The PDK used here is ASAP7 with modified .lib files: the timing, capacitance and power values were changed, while the .lef, .gds and wire RC files are unchanged. All results below are for the modified .lib, and differ from what the original PDK gives.

===== src/rtl/fifo_wr_arbiter.sv =====
// fifo_wr_arbiter: round-robin owner of a shared FIFO write port.
// A winner is picked in IDLE and then holds the port for up to MAX_BURST
// beats. It stalls on i_full and gives the port up early when its request drops.
// Optional build macro FIFO_ARB_STATS_EN adds the o_beat_cnt per-requester
// accepted-beat counters. These saturate at 16'hFFFF and are cleared only by rstn.
module fifo_wr_arbiter #(
  parameter int DATA_W      = 128,
  parameter int NUM_REQ     = 4,
  parameter int MAX_BURST   = 8,
  parameter int AF_THROTTLE = 1
) (
  input  logic                      clk,
  input  logic                      rstn,
  input  logic [NUM_REQ-1:0]        i_req,
  input  logic [NUM_REQ*DATA_W-1:0] i_data,
  output logic [NUM_REQ-1:0]        o_ack,
  output logic [NUM_REQ-1:0]        o_gnt,
  output logic                      o_busy,
  output logic                      o_wren,
  output logic [DATA_W-1:0]         o_wrdata,
  input  logic                      i_full,
`ifdef FIFO_ARB_STATS_EN
  output logic [NUM_REQ*16-1:0]     o_beat_cnt,
`endif
  input  logic                      i_alm_full
);

  localparam int IDX_W = $clog2(NUM_REQ);
  localparam int CNT_W = $clog2(MAX_BURST) + 1;

  typedef enum logic {IDLE, BURST} state_t;

  state_t             state_q, state_d;
  logic [NUM_REQ-1:0] gnt_q, gnt_d;
  logic [IDX_W-1:0]   owner_q, owner_d;
  logic [IDX_W-1:0]   last_q, last_d;
  logic [CNT_W-1:0]   beat_q, beat_d;

  logic               win_found;
  logic [IDX_W-1:0]   win_idx;
  int                 scan_idx;
  logic               owner_req;
  logic               wren;
  logic [NUM_REQ-1:0] ack;

  // Round-robin search: first requester after the previous owner, wrapping.
  always_comb begin
    win_found = 1'b0;
    win_idx   = '0;
    scan_idx  = 0;
    for (int off = 1; off <= NUM_REQ; off++) begin
      scan_idx = (int'(last_q) + off) % NUM_REQ;
      if (!win_found && i_req[IDX_W'(scan_idx)]) begin
        win_found = 1'b1;
        win_idx   = IDX_W'(scan_idx);
      end
    end
  end

  assign owner_req = i_req[owner_q];

  // Next-state and write-side outputs; a grant costs one IDLE cycle with no write.
  always_comb begin
    state_d = state_q;
    gnt_d   = gnt_q;
    owner_d = owner_q;
    last_d  = last_q;
    beat_d  = beat_q;
    wren    = 1'b0;
    ack     = '0;
    case (state_q)
      IDLE: begin
        if (win_found && !i_full && !((AF_THROTTLE != 0) && i_alm_full)) begin
          state_d = BURST;
          gnt_d   = NUM_REQ'(1) << win_idx;
          owner_d = win_idx;
          beat_d  = '0;
        end
      end
      BURST: begin
        // Almost-full is deliberately ignored here; only a full FIFO stalls a burst.
        wren         = owner_req && !i_full;
        ack[owner_q] = wren;
        if (wren) begin
          beat_d = beat_q + CNT_W'(1);
        end
        if ((wren && (beat_q == CNT_W'(MAX_BURST - 1))) || !owner_req) begin
          state_d = IDLE;
          gnt_d   = '0;
          last_d  = owner_q;
          beat_d  = '0;
        end
      end
      default: begin
        state_d = IDLE;
        gnt_d   = '0;
      end
    endcase
  end

  // State register; reset makes requester 0 the first winner.
  always_ff @(posedge clk or negedge rstn) begin
    if (!rstn) begin
      state_q <= IDLE;
      gnt_q   <= '0;
      owner_q <= '0;
      last_q  <= IDX_W'(NUM_REQ - 1);
      beat_q  <= '0;
    end else begin
      state_q <= state_d;
      gnt_q   <= gnt_d;
      owner_q <= owner_d;
      last_q  <= last_d;
      beat_q  <= beat_d;
    end
  end

  assign o_wren   = wren;
  assign o_ack    = ack;
  assign o_gnt    = gnt_q;
  assign o_busy   = (state_q == BURST);
  assign o_wrdata = (state_q == BURST) ? i_data[int'(owner_q)*DATA_W +: DATA_W] : '0;

`ifdef FIFO_ARB_STATS_EN
  logic [15:0] stat_cnt_q [NUM_REQ];
  logic [15:0] stat_cnt_d [NUM_REQ];

  for (genvar gi = 0; gi < NUM_REQ; gi++) begin : g_stats
    assign stat_cnt_d[gi] = (o_ack[gi] && (stat_cnt_q[gi] != 16'hFFFF))
                          ? stat_cnt_q[gi] + 16'd1 : stat_cnt_q[gi];

    // Saturating count of beats accepted from requester gi.
    always_ff @(posedge clk or negedge rstn) begin
      if (!rstn) begin
        stat_cnt_q[gi] <= '0;
      end else begin
        stat_cnt_q[gi] <= stat_cnt_d[gi];
      end
    end

    assign o_beat_cnt[gi*16 +: 16] = stat_cnt_q[gi];
  end
`endif

endmodule


===== config.mk =====
export PLATFORM = asap7
export DESIGN_NAME = fifo_wr_arbiter
export DESIGN_NICKNAME = d
export VERILOG_FILES = /design/src/rtl/fifo_wr_arbiter.sv
export SDC_FILE = /design/constraint.sdc
export NUM_CORES = 1
export LEC_CHECK = 0
export BUFFER_PORTS_ARGS = -buffer_cell BUFx4_ASAP7_75t_R
export CAP_MARGIN = 5
export CELL_PAD_IN_SITES_DETAIL_PLACEMENT = 2
export CELL_PAD_IN_SITES_GLOBAL_PLACEMENT = 2
export CORE_MARGIN = 1.2
export CORE_UTILIZATION = 21
export CORNER = TC
export CTS_CLUSTER_DIAMETER = 10
export DETAILED_ROUTE_END_ITERATION = 8
export GPL_ROUTABILITY_DRIVEN = 0
export GPL_TIMING_DRIVEN = 0
export PLACE_DENSITY = 0.93
export SLEW_MARGIN = 10
export SYNTH_ARGS = -nofsm -noshare
export SYNTH_HDL_FRONTEND = slang
export SYNTH_SLANG_ARGS = --single-unit
export TC_NLDM_LIB_FILES = /design/modified/asap7sc7p5t_AO_RVT_TT_nldm_211120.lib /design/modified/asap7sc7p5t_INVBUF_RVT_TT_nldm_220122.lib /design/modified/asap7sc7p5t_OA_RVT_TT_nldm_211120.lib /design/modified/asap7sc7p5t_SIMPLE_RVT_TT_nldm_211120.lib /design/modified/asap7sc7p5t_SEQ_RVT_TT_nldm_220123.lib
export TNS_END_PERCENT = 100

===== constraint.sdc =====
# times in ps, capacitances in fF
create_clock -name clk -period 1395 [get_ports clk]
set_input_delay 348.75 -clock clk [delete_from_list [all_inputs] [get_ports clk]]
set_output_delay 348.75 -clock clk [all_outputs]
set_load 2 [all_outputs]

===== asap7_excerpts/config.mk =====
# From asap7/config.mk (excerpt)
# The design's config.mk overrides what is set with ?=.
export DONT_USE_CELLS          = *x1p*_ASAP7* *xp*_ASAP7*
export DONT_USE_CELLS          += SDF* ICG*
export IO_PLACER_H             ?= M4
export IO_PLACER_V             ?= M5
export PLACE_DENSITY ?= 0.60
export MIN_ROUTING_LAYER       ?= M2
export MIN_CLK_ROUTING_LAYER   ?= M4
export MAX_ROUTING_LAYER       ?= M7

===== asap7_excerpts/tech.lef =====
# From asap7/lef/asap7_tech_1x_201209.lef (excerpt)
LAYER M2
  TYPE ROUTING ;
  DIRECTION HORIZONTAL ;
  WIDTH 0.018 ;
  PITCH 0.045 0.036 ;
END M2
LAYER M3
  TYPE ROUTING ;
  DIRECTION VERTICAL ;
  PITCH 0.036 ;
  WIDTH 0.018 ;
END M3
LAYER M4
  TYPE ROUTING ;
  DIRECTION HORIZONTAL ;
  PITCH 0.048 ;
  WIDTH 0.024 ;
END M4
LAYER M5
  TYPE ROUTING ;
  DIRECTION VERTICAL ;
  PITCH 0.048 ;
  WIDTH 0.024 ;
END M5
LAYER M6
  TYPE ROUTING ;
  DIRECTION HORIZONTAL ;
  PITCH 0.064 ;
  WIDTH 0.032 ;
END M6
LAYER M7
  TYPE ROUTING ;
  DIRECTION VERTICAL ;
  PITCH 0.064 ;
  WIDTH 0.032 ;
  TYPE ROUTING ;
  DIRECTION VERTICAL ;
END M7
# From asap7/lef/asap7sc7p5t_28_R_1x_220121a.lef (excerpt)
SITE asap7sc7p5t
  CLASS CORE ;
  SIZE 0.054 BY 0.270 ;
END asap7sc7p5t

===== asap7_excerpts/setRC.tcl =====
# From asap7/setRC.tcl (excerpt)
# Resistance in kohm and capacitance in fF, per um of wire. Final timing uses extracted values instead.
set_layer_rc -layer M2 -resistance 4.62311E-02 -capacitance 1.84542E-01
set_layer_rc -layer M3 -resistance 3.63251E-02 -capacitance 1.53955E-01
set_layer_rc -layer M4 -resistance 2.03083E-02 -capacitance 1.89434E-01
set_layer_rc -layer M5 -resistance 1.93005E-02 -capacitance 1.71593E-01
set_layer_rc -layer M6 -resistance 1.18619E-02 -capacitance 1.76146E-01
set_layer_rc -layer M7 -resistance 1.25311E-02 -capacitance 1.47030E-01
set_wire_rc -signal -resistance 3.23151E-02 -capacitance 1.73323E-01
set_wire_rc -clock -resistance 5.13971E-02 -capacitance 1.44549E-01

===== asap7_excerpts/modified/cells.lib =====
/* modified .lib: these are not the original PDK's values */
/* An excerpt, not the whole library; the values are the modified ones that the flow read. Cells:
   for some kinds of gate, the type with the most total area after synthesis. It also covers part of
   the worst setup path after layout. Some of that path's arcs have their delay table, with only the
   index points near the path's slews and loads. Further tables are examples, with their first few
   index points only. All files have the units and conditions of the first. Everything else is left
   out. */
/* /design/modified/asap7sc7p5t_AO_RVT_TT_nldm_211120.lib (modified) */
library (asap7sc7p5t_AO_RVT_TT_nldm_211120) {
  delay_model : table_lookup;
  capacitive_load_unit (1,ff);
  leakage_power_unit : "1pW";
  time_unit : "1ps";
  voltage_unit : "1V";
  nom_voltage : 0.7;
  lu_table_template (delay_template_7x7_x1) {
    variable_1 : input_net_transition;
    variable_2 : total_output_net_capacitance;
  }
  power_lut_template (power_template_7x7_x1) {
    variable_1 : input_transition_time;
    variable_2 : total_output_net_capacitance;
  }
  cell (AO21x1_ASAP7_75t_R) {
    area : 0.08748;
    leakage_power () {
      value : 89.7864;
    }
    pin (Y) {
      direction : output;
      function : "(A1 * A2) + (B)";
      timing () {
        related_pin : "A1";
        timing_sense : positive_unate;
        timing_type : combinational;
        cell_rise (delay_template_7x7_x1) {
          index_1 ("5, 10");
          index_2 ("0.72, 1.44");
          values ( \
            "30.2913, 36.2367", \
            "32.3041, 38.2466" \
          );
        }
      }
      internal_power () {
        related_pin : "B";
        when : "(!A1 * !A2)";
        rise_power (power_template_7x7_x1) {
          index_1 ("5, 10, 20");
          index_2 ("0.72, 1.44");
          values ( \
            "0.110168, 0.114587", \
            "0.105634, 0.109803", \
            "0.101191, 0.104705" \
          );
        }
      }
    }
    pin (A1) {
      direction : input;
      capacitance : 0.739513;
      rise_capacitance : 0.739513;
      fall_capacitance : 0.728147;
    }
    pin (A2) {
      direction : input;
      capacitance : 0.758127;
      rise_capacitance : 0.758127;
      fall_capacitance : 0.757581;
    }
    pin (B) {
      direction : input;
      capacitance : 0.75908;
      rise_capacitance : 0.750798;
      fall_capacitance : 0.75908;
    }
  }
}
/* /design/modified/asap7sc7p5t_INVBUF_RVT_TT_nldm_220122.lib (modified) */
library (asap7sc7p5t_INVBUF_RVT_TT_nldm_211120) {
  lu_table_template (delay_template_7x7_x1) {
    variable_1 : input_net_transition;
    variable_2 : total_output_net_capacitance;
  }
  cell (BUFx2_ASAP7_75t_R) {
    area : 0.0729;
    leakage_power () {
      value : 115.962;
    }
    pin (Y) {
      direction : output;
      function : "A";
    }
    pin (A) {
      direction : input;
      capacitance : 0.769362;
      rise_capacitance : 0.769362;
      fall_capacitance : 0.769291;
    }
  }
  cell (BUFx4_ASAP7_75t_R) {
    area : 0.10206;
    pin (Y) {
      direction : output;
      function : "A";
      timing () {
        related_pin : "A";
        timing_sense : positive_unate;
        timing_type : combinational;
        cell_rise (delay_template_7x7_x1) {
          index_1 ("5, 10, 20");
          index_2 ("2.88, 5.76");
          values ( \
            "28.0353, 32.5485", \
            "29.9824, 34.6939", \
            "34.193, 38.6868" \
          );
        }
      }
    }
    pin (A) {
      direction : input;
      capacitance : 0.775801;
      rise_capacitance : 0.775801;
      fall_capacitance : 0.775575;
    }
  }
  cell (BUFx6f_ASAP7_75t_R) {
    area : 0.1458;
    pin (Y) {
      direction : output;
      function : "A";
      timing () {
        related_pin : "A";
        timing_sense : positive_unate;
        timing_type : combinational;
        cell_fall (delay_template_7x7_x1) {
          index_1 ("5, 10, 20");
          index_2 ("5.76, 11.52");
          values ( \
            "21.3631, 25.7996", \
            "23.5247, 27.9702", \
            "27.7051, 32.1511" \
          );
        }
      }
    }
    pin (A) {
      direction : input;
      capacitance : 1.73213;
      rise_capacitance : 1.73043;
      fall_capacitance : 1.73213;
    }
  }
  cell (INVx1_ASAP7_75t_R) {
    area : 0.04374;
    leakage_power () {
      value : 27.6258;
    }
    pin (Y) {
      direction : output;
      function : "!A";
      timing () {
        related_pin : "A";
        timing_sense : negative_unate;
        timing_type : combinational;
        cell_fall (delay_template_7x7_x1) {
          index_1 ("5, 10, 20, 40");
          index_2 ("1.44, 2.88, 5.76");
          values ( \
            "15.7009, 24.456, 41.9323", \
            "18.9985, 27.7448, 45.159", \
            "25.0099, 34.4112, 51.7934", \
            "33.3283, 45.9706, 65.5416" \
          );
        }
      }
    }
    pin (A) {
      direction : input;
      capacitance : 0.725316;
      rise_capacitance : 0.725316;
      fall_capacitance : 0.724987;
    }
  }
}
/* /design/modified/asap7sc7p5t_OA_RVT_TT_nldm_211120.lib (modified) */
library (asap7sc7p5t_OA_RVT_TT_nldm_211120) {
  lu_table_template (delay_template_7x7_x1) {
    variable_1 : input_net_transition;
    variable_2 : total_output_net_capacitance;
  }
  power_lut_template (power_template_7x7_x1) {
    variable_1 : input_transition_time;
    variable_2 : total_output_net_capacitance;
  }
  cell (OA211x2_ASAP7_75t_R) {
    area : 0.11664;
    leakage_power () {
      value : 66.5473;
    }
    pin (Y) {
      direction : output;
      function : "(A1 * B * C) + (A2 * B * C)";
      timing () {
        related_pin : "A2";
        timing_sense : positive_unate;
        timing_type : combinational;
        cell_fall (delay_template_7x7_x1) {
          index_1 ("40, 80");
          index_2 ("1.44, 2.88, 5.76");
          values ( \
            "70.0491, 76.4927, 86.9799", \
            "87.9353, 94.709, 105.489" \
          );
        }
      }
      internal_power () {
        related_pin : "C";
        when : "(!A1 * A2 * B)";
        rise_power (power_template_7x7_x1) {
          index_1 ("5, 10, 20");
          index_2 ("1.44, 2.88, 5.76");
          values ( \
            "0.204345, 0.211057, 0.219633", \
            "0.202205, 0.209068, 0.218233", \
            "0.20068, 0.207017, 0.215631" \
          );
        }
      }
    }
    pin (A1) {
      direction : input;
      capacitance : 0.697972;
      rise_capacitance : 0.690866;
      fall_capacitance : 0.697972;
    }
    pin (A2) {
      direction : input;
      capacitance : 0.739178;
      rise_capacitance : 0.738811;
      fall_capacitance : 0.739178;
    }
    pin (B) {
      direction : input;
      capacitance : 0.563151;
      rise_capacitance : 0.563151;
      fall_capacitance : 0.554195;
    }
    pin (C) {
      direction : input;
      capacitance : 0.578369;
      rise_capacitance : 0.578369;
      fall_capacitance : 0.566074;
    }
  }
}
/* /design/modified/asap7sc7p5t_SIMPLE_RVT_TT_nldm_211120.lib (modified) */
library (asap7sc7p5t_SIMPLE_RVT_TT_nldm_211120) {
  lu_table_template (delay_template_7x7_x1) {
    variable_1 : input_net_transition;
    variable_2 : total_output_net_capacitance;
  }
  power_lut_template (power_template_7x7_x1) {
    variable_1 : input_transition_time;
    variable_2 : total_output_net_capacitance;
  }
  cell (AND2x2_ASAP7_75t_R) {
    area : 0.08748;
    leakage_power () {
      value : 71.8973;
    }
    pin (Y) {
      direction : output;
      function : "(A * B)";
      internal_power () {
        related_pin : "B";
        rise_power (power_template_7x7_x1) {
          index_1 ("5, 10, 20");
          index_2 ("1.44, 2.88");
          values ( \
            "0.159338, 0.166552", \
            "0.156261, 0.163395", \
            "0.150717, 0.154857" \
          );
        }
      }
    }
    pin (A) {
      direction : input;
      capacitance : 0.531659;
      rise_capacitance : 0.531659;
      fall_capacitance : 0.517113;
    }
    pin (B) {
      direction : input;
      capacitance : 0.578954;
      rise_capacitance : 0.578627;
      fall_capacitance : 0.578954;
    }
  }
  cell (AND3x1_ASAP7_75t_R) {
    area : 0.08748;
    pin (Y) {
      direction : output;
      function : "(A * B * C)";
      timing () {
        related_pin : "C";
        timing_sense : positive_unate;
        timing_type : combinational;
        cell_rise (delay_template_7x7_x1) {
          index_1 ("40, 80");
          index_2 ("0.72, 1.44, 2.88");
          values ( \
            "28.6483, 32.4342, 38.9111", \
            "33.0484, 36.9136, 43.511" \
          );
        }
      }
    }
    pin (A) {
      direction : input;
      capacitance : 0.648731;
      rise_capacitance : 0.648012;
      fall_capacitance : 0.648731;
    }
    pin (B) {
      direction : input;
      capacitance : 0.608317;
      rise_capacitance : 0.608317;
      fall_capacitance : 0.595211;
    }
    pin (C) {
      direction : input;
      capacitance : 0.607519;
      rise_capacitance : 0.607519;
      fall_capacitance : 0.593205;
    }
  }
  cell (NAND2x1_ASAP7_75t_R) {
    area : 0.08748;
    leakage_power () {
      value : 56.566;
    }
    pin (Y) {
      direction : output;
      function : "(!A) + (!B)";
      timing () {
        related_pin : "A";
        timing_sense : negative_unate;
        timing_type : combinational;
        cell_rise (delay_template_7x7_x1) {
          index_1 ("5, 10, 20");
          index_2 ("0.72, 1.44, 2.88");
          values ( \
            "15.2543, 19.6117, 28.1105", \
            "17.776, 22.2764, 30.7468", \
            "23.1535, 27.5691, 36.1445" \
          );
        }
      }
    }
    pin (A) {
      direction : input;
      capacitance : 1.00999;
      rise_capacitance : 1.00999;
      fall_capacitance : 0.97305;
    }
    pin (B) {
      direction : input;
      capacitance : 1.01014;
      rise_capacitance : 1.00862;
      fall_capacitance : 1.01014;
    }
  }
  cell (NOR2x1_ASAP7_75t_R) {
    area : 0.08748;
    leakage_power () {
      value : 65.6502;
    }
    pin (Y) {
      direction : output;
      function : "(!A * !B)";
    }
    pin (A) {
      direction : input;
      capacitance : 1.3218;
      rise_capacitance : 1.27214;
      fall_capacitance : 1.3218;
    }
    pin (B) {
      direction : input;
      capacitance : 1.34268;
      rise_capacitance : 1.34268;
      fall_capacitance : 1.33942;
    }
  }
  cell (NOR3x1_ASAP7_75t_R) {
    area : 0.16038;
    pin (Y) {
      direction : output;
      function : "(!A * !B * !C)";
      timing () {
        related_pin : "C";
        timing_sense : negative_unate;
        timing_type : combinational;
        cell_rise (delay_template_7x7_x1) {
          index_1 ("10, 20");
          index_2 ("2.88, 5.76");
          values ( \
            "30.3202, 45.8895", \
            "33.6534, 49.2688" \
          );
        }
      }
    }
    pin (A) {
      direction : input;
      capacitance : 1.73691;
      rise_capacitance : 1.73691;
      fall_capacitance : 1.73284;
    }
    pin (B) {
      direction : input;
      capacitance : 1.68724;
      rise_capacitance : 1.6196;
      fall_capacitance : 1.68724;
    }
    pin (C) {
      direction : input;
      capacitance : 1.63046;
      rise_capacitance : 1.55569;
      fall_capacitance : 1.63046;
    }
  }
  cell (OR2x2_ASAP7_75t_R) {
    area : 0.08748;
    leakage_power () {
      value : 99.1228;
    }
    pin (Y) {
      direction : output;
      function : "(A) + (B)";
      timing () {
        related_pin : "B";
        timing_sense : positive_unate;
        timing_type : combinational;
        cell_fall (delay_template_7x7_x1) {
          index_1 ("40, 80");
          index_2 ("1.44, 2.88");
          values ( \
            "39.9193, 44.0903", \
            "49.986, 54.3432" \
          );
        }
      }
    }
    pin (A) {
      direction : input;
      capacitance : 0.648598;
      rise_capacitance : 0.634186;
      fall_capacitance : 0.648598;
    }
    pin (B) {
      direction : input;
      capacitance : 0.666578;
      rise_capacitance : 0.666578;
      fall_capacitance : 0.665036;
    }
  }
  cell (TIEHIx1_ASAP7_75t_R) {
    area : 0.04374;
    leakage_power () {
      value : 0.587478;
    }
    pin (H) {
      direction : output;
      function : "1";
    }
  }
}
/* /design/modified/asap7sc7p5t_SEQ_RVT_TT_nldm_220123.lib (modified) */
library (asap7sc7p5t_SEQ_RVT_TT_nldm_220123) {
  lu_table_template (delay_template_7x7) {
    variable_1 : input_net_transition;
    variable_2 : total_output_net_capacitance;
  }
  cell (DFFASRHQNx1_ASAP7_75t_R) {
    area : 0.37908;
    leakage_power () {
      value : 147.163;
    }
    pin (QN) {
      direction : output;
      function : "IQN";
      timing () {
        related_pin : "CLK";
        timing_sense : non_unate;
        timing_type : rising_edge;
        cell_rise (delay_template_7x7) {
          index_1 ("5, 10, 20");
          index_2 ("0.72, 1.44, 2.88");
          values ( \
            "53.8503, 59.2962, 68.2517", \
            "55.6612, 61.1054, 70.0669", \
            "59.1844, 64.6467, 73.5986" \
          );
        }
      }
    }
    pin (CLK) {
      direction : input;
      capacitance : 0.652688;
      rise_capacitance : 0.652688;
      fall_capacitance : 0.650145;
    }
    pin (D) {
      direction : input;
      capacitance : 0.791967;
      rise_capacitance : 0.791967;
      fall_capacitance : 0.787845;
    }
    pin (RESETN) {
      direction : input;
      capacitance : 1.0431;
      rise_capacitance : 1.0431;
      fall_capacitance : 1.03963;
    }
    pin (SETN) {
      direction : input;
      capacitance : 1.52202;
      rise_capacitance : 1.51891;
      fall_capacitance : 1.52202;
    }
    ff (IQN,IQNN) {
      clear : "!SETN";
      clocked_on : "CLK";
      next_state : "!D";
      preset : "!RESETN";
    }
  }
}

The following results are with the modified .lib, not the original.
-- After elaboration in Yosys (flattened, before gate mapping)
Index checks and enable logic that the tools add are counted.
- input port bits: 520
- word-level logic and storage cells: 80
- output and inout port bits: 138
- register bits after elaboration: 13
- bitwise operators: 2
- $add $sub $neg: 5
- equal/unequal tests: 4
- $lt $le $gt $ge: 6
- shifts and indexed selects: 2
- reductions and logical operators: 19
- mux-type cells: 37
- operator list (operator ; count):
    512-bit by 10-bit variable part select with 128-bit output ; 1
    128-bit 2-to-1 mux ; 1
    4-bit 2-to-1 mux ; 6
    1-bit 2-to-1 mux ; 17
    2-bit by 4-bit < comparator with 1-bit output, second input constant ; 4
    4-bit case mux with 2 select lines ; 2
    1-bit binary-select mux with 2-bit select ; 5
    1-bit logical AND ; 8
    2-bit 2-to-1 mux ; 4
    2-bit AND reduction ; 4
    1-bit logical NOT ; 6
    2-bit by 1-bit adder with 2-bit output, second input constant ; 2
    2-bit adder, second input constant ; 2
    4-bit by 1-bit adder with 4-bit output, second input constant ; 1
    4-bit bitwise AND ; 1
    4-bit by 3-bit == test with 1-bit output, second input constant ; 1
    1-bit by 2-bit << shifter with 4-bit output, first input constant ; 1
    2-bit by 3-bit < comparator with 1-bit output, second input constant ; 1
    3-bit by 1-bit != test with 1-bit output, second input constant ; 1
    1-bit demux with 2-bit select ; 1
    2-bit by 1-bit >= comparator with 1-bit output, second input constant ; 1
    2-bit by 1-bit != test with 1-bit output, second input constant ; 1
    2-bit != test, second input constant ; 1
    1-bit case mux with 2 select lines ; 1
    2 further kinds ; 2

-- Longest topological paths before layout
- depth in word-level cells: 18
- gate-level depth with buffers: 7
- gate-level depth less buffers: 5

-- Worst setup path after synthesis
No wires, ideal clock.
- path type: input -> output
- from: in i_req[2]
- to: out o_ack[0]
- path slack: 458.3 ps
- buffers on the path: 1
- arrival: 588.0 ps
- data required time: 1046.2 ps
- stages: 6
- path through: INVx1 OA211x2 OR2x2 BUFx6f NOR3x1 AND3x1
- longest elaborated chain between the ends: 5
- RTL lines (element ; line ; source):
    start: declaration ; 14 ; input logic [NUM_REQ-1:0] i_req,
    1-bit binary-select mux with 2-bit select ; 60 ; assign owner_req = i_req[owner_q];
    1-bit 2-to-1 mux (implied by the code) ; 60 ;
    1-bit logical AND ; 82 ; wren = owner_req && !i_full;
    4-bit bitwise AND (no line) ; n/a ;
    4-bit 2-to-1 mux ; 71 ; case (state_q)
    end: declaration ; 16 ; output logic [NUM_REQ-1:0] o_ack,
Every way passes these cells. The select of a mux whose other input is x is not followed.

-- Final worst setup path
Same ends and word-level chain as after synthesis.

-- Cells and area after synthesis, for the excerpt's cell types
- instances and area (cell ; count ; area (um2)):
    AO21x1 ; 264 ; 23.095
    AND2x2 ; 258 ; 22.570
    OA211x2 ; 130 ; 15.163
    OR2x2 ; 130 ; 11.372
    BUFx2 ; 98 ; 7.144
    DFFASRHQNx1 ; 13 ; 4.928
    NOR2x1 ; 8 ; 0.700
    INVx1 ; 14 ; 0.612
    NAND2x1 ; 6 ; 0.525
    AND3x1 ; 5 ; 0.437
    NOR3x1 ; 1 ; 0.160
    BUFx6f ; 1 ; 0.146
    TIEHIx1 ; 1 ; 0.044
    other types (18) ; 34 ; 3.966
    all cells ; 963 ; 90.863

-- Worst setup path after layout, arc by arc
Loads are pin plus wire capacitance. Wire resistance can move a delay away from a plain table lookup.
- path type: input -> output
- input arrival: 348.8 ps
- arcs (cell ; pins ; edge in and out ; input wire delay (ps) ; slew at the input (ps) ; fanout ; load (fF) ; arc delay (ps)):
    BUFx4 ; A -> Y ; rise -> rise ; 0.1 ; 0.4 ; 2 ; 1.84 ; 24.6
    INVx1 ; A -> Y ; rise -> fall ; 0.2 ; 13.4 ; 4 ; 3.90 ; 35.9
    OA211x2 ; A2 -> Y ; fall -> fall ; 0.3 ; 56.2 ; 3 ; 3.45 ; 85.8
    OR2x2 ; B -> Y ; fall -> fall ; 0.5 ; 40.0 ; 1 ; 1.87 ; 41.1
    BUFx6f ; A -> Y ; fall -> fall ; 0.2 ; 16.2 ; 6 ; 8.28 ; 27.6
    NOR3x1 ; C -> Y ; fall -> rise ; 1.4 ; 18.1 ; 4 ; 3.61 ; 36.7
    AND3x1 ; C -> Y ; rise -> rise ; 0.7 ; 73.7 ; 1 ; 0.98 ; 33.7
    BUFx4 ; A -> Y ; rise -> rise ; 0.1 ; 15.9 ; 1 ; 2.49 ; 31.8
- arrival: 669.6 ps
- data required time: 1046.2 ps
- path slack: 376.7 ps

The following results are with the modified .lib, not the original.
==> reports/qor.yml <==
worst_setup_path:
  rr_startpoint: "owner_q[0]$_DFFE_PN0P_"
  cp.required_ps: 1046
  path_class: "in -> out"
  end_kind: "output pin"
  reg2reg_depth: 6
  path_max_fanout: 6
  reg2reg_slack_ps: 938
  cp-start-kind: "input port"
  setup.worst_path.end: "o_ack[0]"
  timing.rr.end: "o_gnt[1]$_DFFE_PN0P_"
  cp.arrival_ps: 670
  crit_start: "i_req[2]"
logic_synthesis:
  netlist_area_sq_um: 90.9
  yosys.area.top_type: "AO21x1"
  yosysSeqAreaShare: 0.0542
  yosys.cell_count.top_type: "AO21x1"
  synth_warnings: 1
  syn_inst: 963
  synth_cell_type_count: 31
  async_reset_ff_frac: 1.00
  ys_top_cells_by_count: "AO21x1, AND2x2, OA211x2, OR2x2, BUFx2"
  syn_avg_cell_area_sq_um: 0.0944
  netlist.area_leader.share: 0.254
  synth_area_leaders: "AO21x1, AND2x2, OA211x2"
  synth_flop_cell: "DFFASRHQNx1"
  synth-seq-cells: 13
power:
  p_sw_uw: 352
  swShare: 0.460
  vdd_drop_max_mv: 1.33
  p_seq_frac: 0.027
  power_density_nw_per_um2: 4690
  p_int_uw: 413
  leakagePower_nw: 117
  pwr-share-clk: 0.012
  pwr-share-comb: 0.961
timing:
  finClkSkew_ps: 2.75
  hold_ws_ps: 75.4
  fmax_mhz: 982
  fin_crit_ps: 1018
  drv_slew: 0
  period_share: 0.730
  setup_violations: 0
  rsz0062_at_grt: "false"
  tns_ps: 0
  max_slew.worst_pin.slew_ps: 147
  hold_viol: 0
  max-slew-margin-rel: 0.541
final_layout:
  fillers: 2905
  diodes: 0
  post-route-util: 0.384
  drive_gt1_frac: 0.791
  nNetsFinal: 2157
  area_growth_pct: 79.6
detailed_routing:
  wl_per_cell_microns: 3.52
  routed_wl_microns: 6290
  firstDrtPassIters: 4
  vias: 12764
  drc: 0
  vias_per_cell: 7.14
  ant_nets: 0
  drt_first_iter_violations: 232
clock_tree:
  cts_buffers: 3
  clk_pin_slew_ps: 25
  insertion_delay_ps: 63
  htree_levels: 1
  clock_path_buffers: 2
  cts_resized: 0
  cts_tree: "built"
  post-cts-setup-buffers: 0
  ctsHoldBuffers: 0
  clock-sinks: 13
  cts-root-buf: "BUFx4"
floorplanning:
  ioPinCount: 658
  coreArea_sq_um: 426
  start_util: 0.214
  die_w_microns: 23.2
  rows: 76
  dieArea_sq_um: 538
  dieHeight_microns: 23.2
global_route:
  grt-ovfl-total: 0
  track_usage: 0.133
  grt_pass1_vias: 12878
  grtUsagem4: 0.0954
  grt_pass1_wl_microns: 8500
  top_usage_layer: "M3"
  grt_util_m3: 0.265
  grt_max_degree: 14
  m2_usage: 0.237
outcome:
  status: "complete, no violations"
run:
  maxCapViolCount: 0
place:
  port-buffer-count: 657
  hpwl_microns: 5570
hold_path:
  hold-path-cell-count: 1
  min_path_type: "reg -> reg"
[per-layer routing]
metal  vias to the layer above  part of all wire  wire, microns
M1                        4686                 -              -
M2                        6654              0.31           1960
M3                        1088              0.44           2780
M4                         330              0.17           1050
M5                           6             0.079            494
M6                           0                 0              0
M7                           -                 0              0
[power by group through the flow]
stage                     sequential [mW]  combinational [mW]  clock [mW]
after detailed placement           0.0211               0.740           0
after CTS                          0.0209               0.741     0.00912
after global routing               0.0214               0.763     0.00955
final                              0.0208               0.735     0.00920
after floorplan                    0.0199               0.488           0
after global placement             0.0210               0.731           0
[through the flow]
step           area [sq um]  setup slack (ps)  std cells  power, mW
2_1_floorplan          91.4               458        975      0.508
3_3_place_gp            163               386       1784      0.752
3_5_place_dp            163               383       1784      0.761
4_1_cts                 163               382       1788      0.771
5_1_grt                 163               369       1788      0.794
6_report                163               377       1788      0.765
[area by class of cell]
class | instances | area, sq um | share of cell area
multi-input combinational | 831 | 77.6 | 0.475
timing repair buffer | 657 | 67.1 | 0.411
buffer | 101 | 7.46 | 0.0457
sequential | 13 | 4.93 | 0.0302
tap | 152 | 4.43 | 0.0272
inverter | 17 | 0.831 | 0.00509
tie | 13 | 0.569 | 0.00348
clock buffer | 3 | 0.306 | 0.00188
clock inverter | 1 | 0.0437 | 0.000268
[flip-flops by register name (all words and copies together), names as in the netlist]
| register | cells |
|---|---|
| beat_q | 4 |
| o_busy | 1 |
| o_gnt | 4 |
| owner_q | 2 |
| last_q | 2 |
[how the worst min path moves through the flow]
| stage | startpoint | slack, ps | to |
|---|---|---|---|
| 3_5_place_dp | beat_q[3]$_DFFE_PN0P_ | 75 | beat_q[3]$_DFFE_PN0P_ |
| 2_1_floorplan | beat_q[3]$_DFFE_PN0P_ | 69 | beat_q[3]$_DFFE_PN0P_ |
| 3_3_place_gp | beat_q[3]$_DFFE_PN0P_ | 72 | beat_q[3]$_DFFE_PN0P_ |
| 6_report | beat_q[3]$_DFFE_PN0P_ | 75 | beat_q[3]$_DFFE_PN0P_ |
| 5_1_grt | beat_q[3]$_DFFE_PN0P_ | 77 | beat_q[3]$_DFFE_PN0P_ |
| 4_1_cts | beat_q[3]$_DFFE_PN0P_ | 75 | beat_q[3]$_DFFE_PN0P_ |
[layout by cell type, fill, tap and decap left out, types with 2 or more instances in the layout]
| cell | instances |
|---|---|
| AOI21x1 | 3 |
| AND3x1 | 5 |
| INVx2 | 2 |
| INVx1 | 15 |
| BUFx3 | 2 |
| NOR2x1 | 8 |
| AO21x1 | 264 |
| OR2x2 | 130 |
| OA211x2 | 130 |
| OR4x1 | 4 |
| AND2x2 | 258 |
| AO32x2 | 4 |
| NAND2x1 | 6 |
| TIEHIx1 | 13 |
| DFFASRHQNx1 | 13 |
| OAI21x1 | 3 |
| BUFx2 | 98 |
| OA21x2 | 5 |
| BUFx4 | 660 |
[logic make-up (layout without fill, tap and decap cells)]
kind of cell | Yosys count | count (layout) | share of synthesized area
buffers and inverters | 118 | 779 | 0.0913
DFF | 13 | 13 | 0.0542
and+or+nand+nor | 415 | 415 | 0.402
other | 1 | 13 | 0.000481
AOI/OAI and AO/OA | 416 | 416 | 0.452
[worst max-delay path: stages]
cell and delay [ps]:
BUFx4 25, INVx1 36, OA211x2 86, OR2x2 41, BUFx6f 28, NOR3x1 37
AND3x1 34, BUFx4 32
Note: power is estimated with default switching activity, not from simulation.
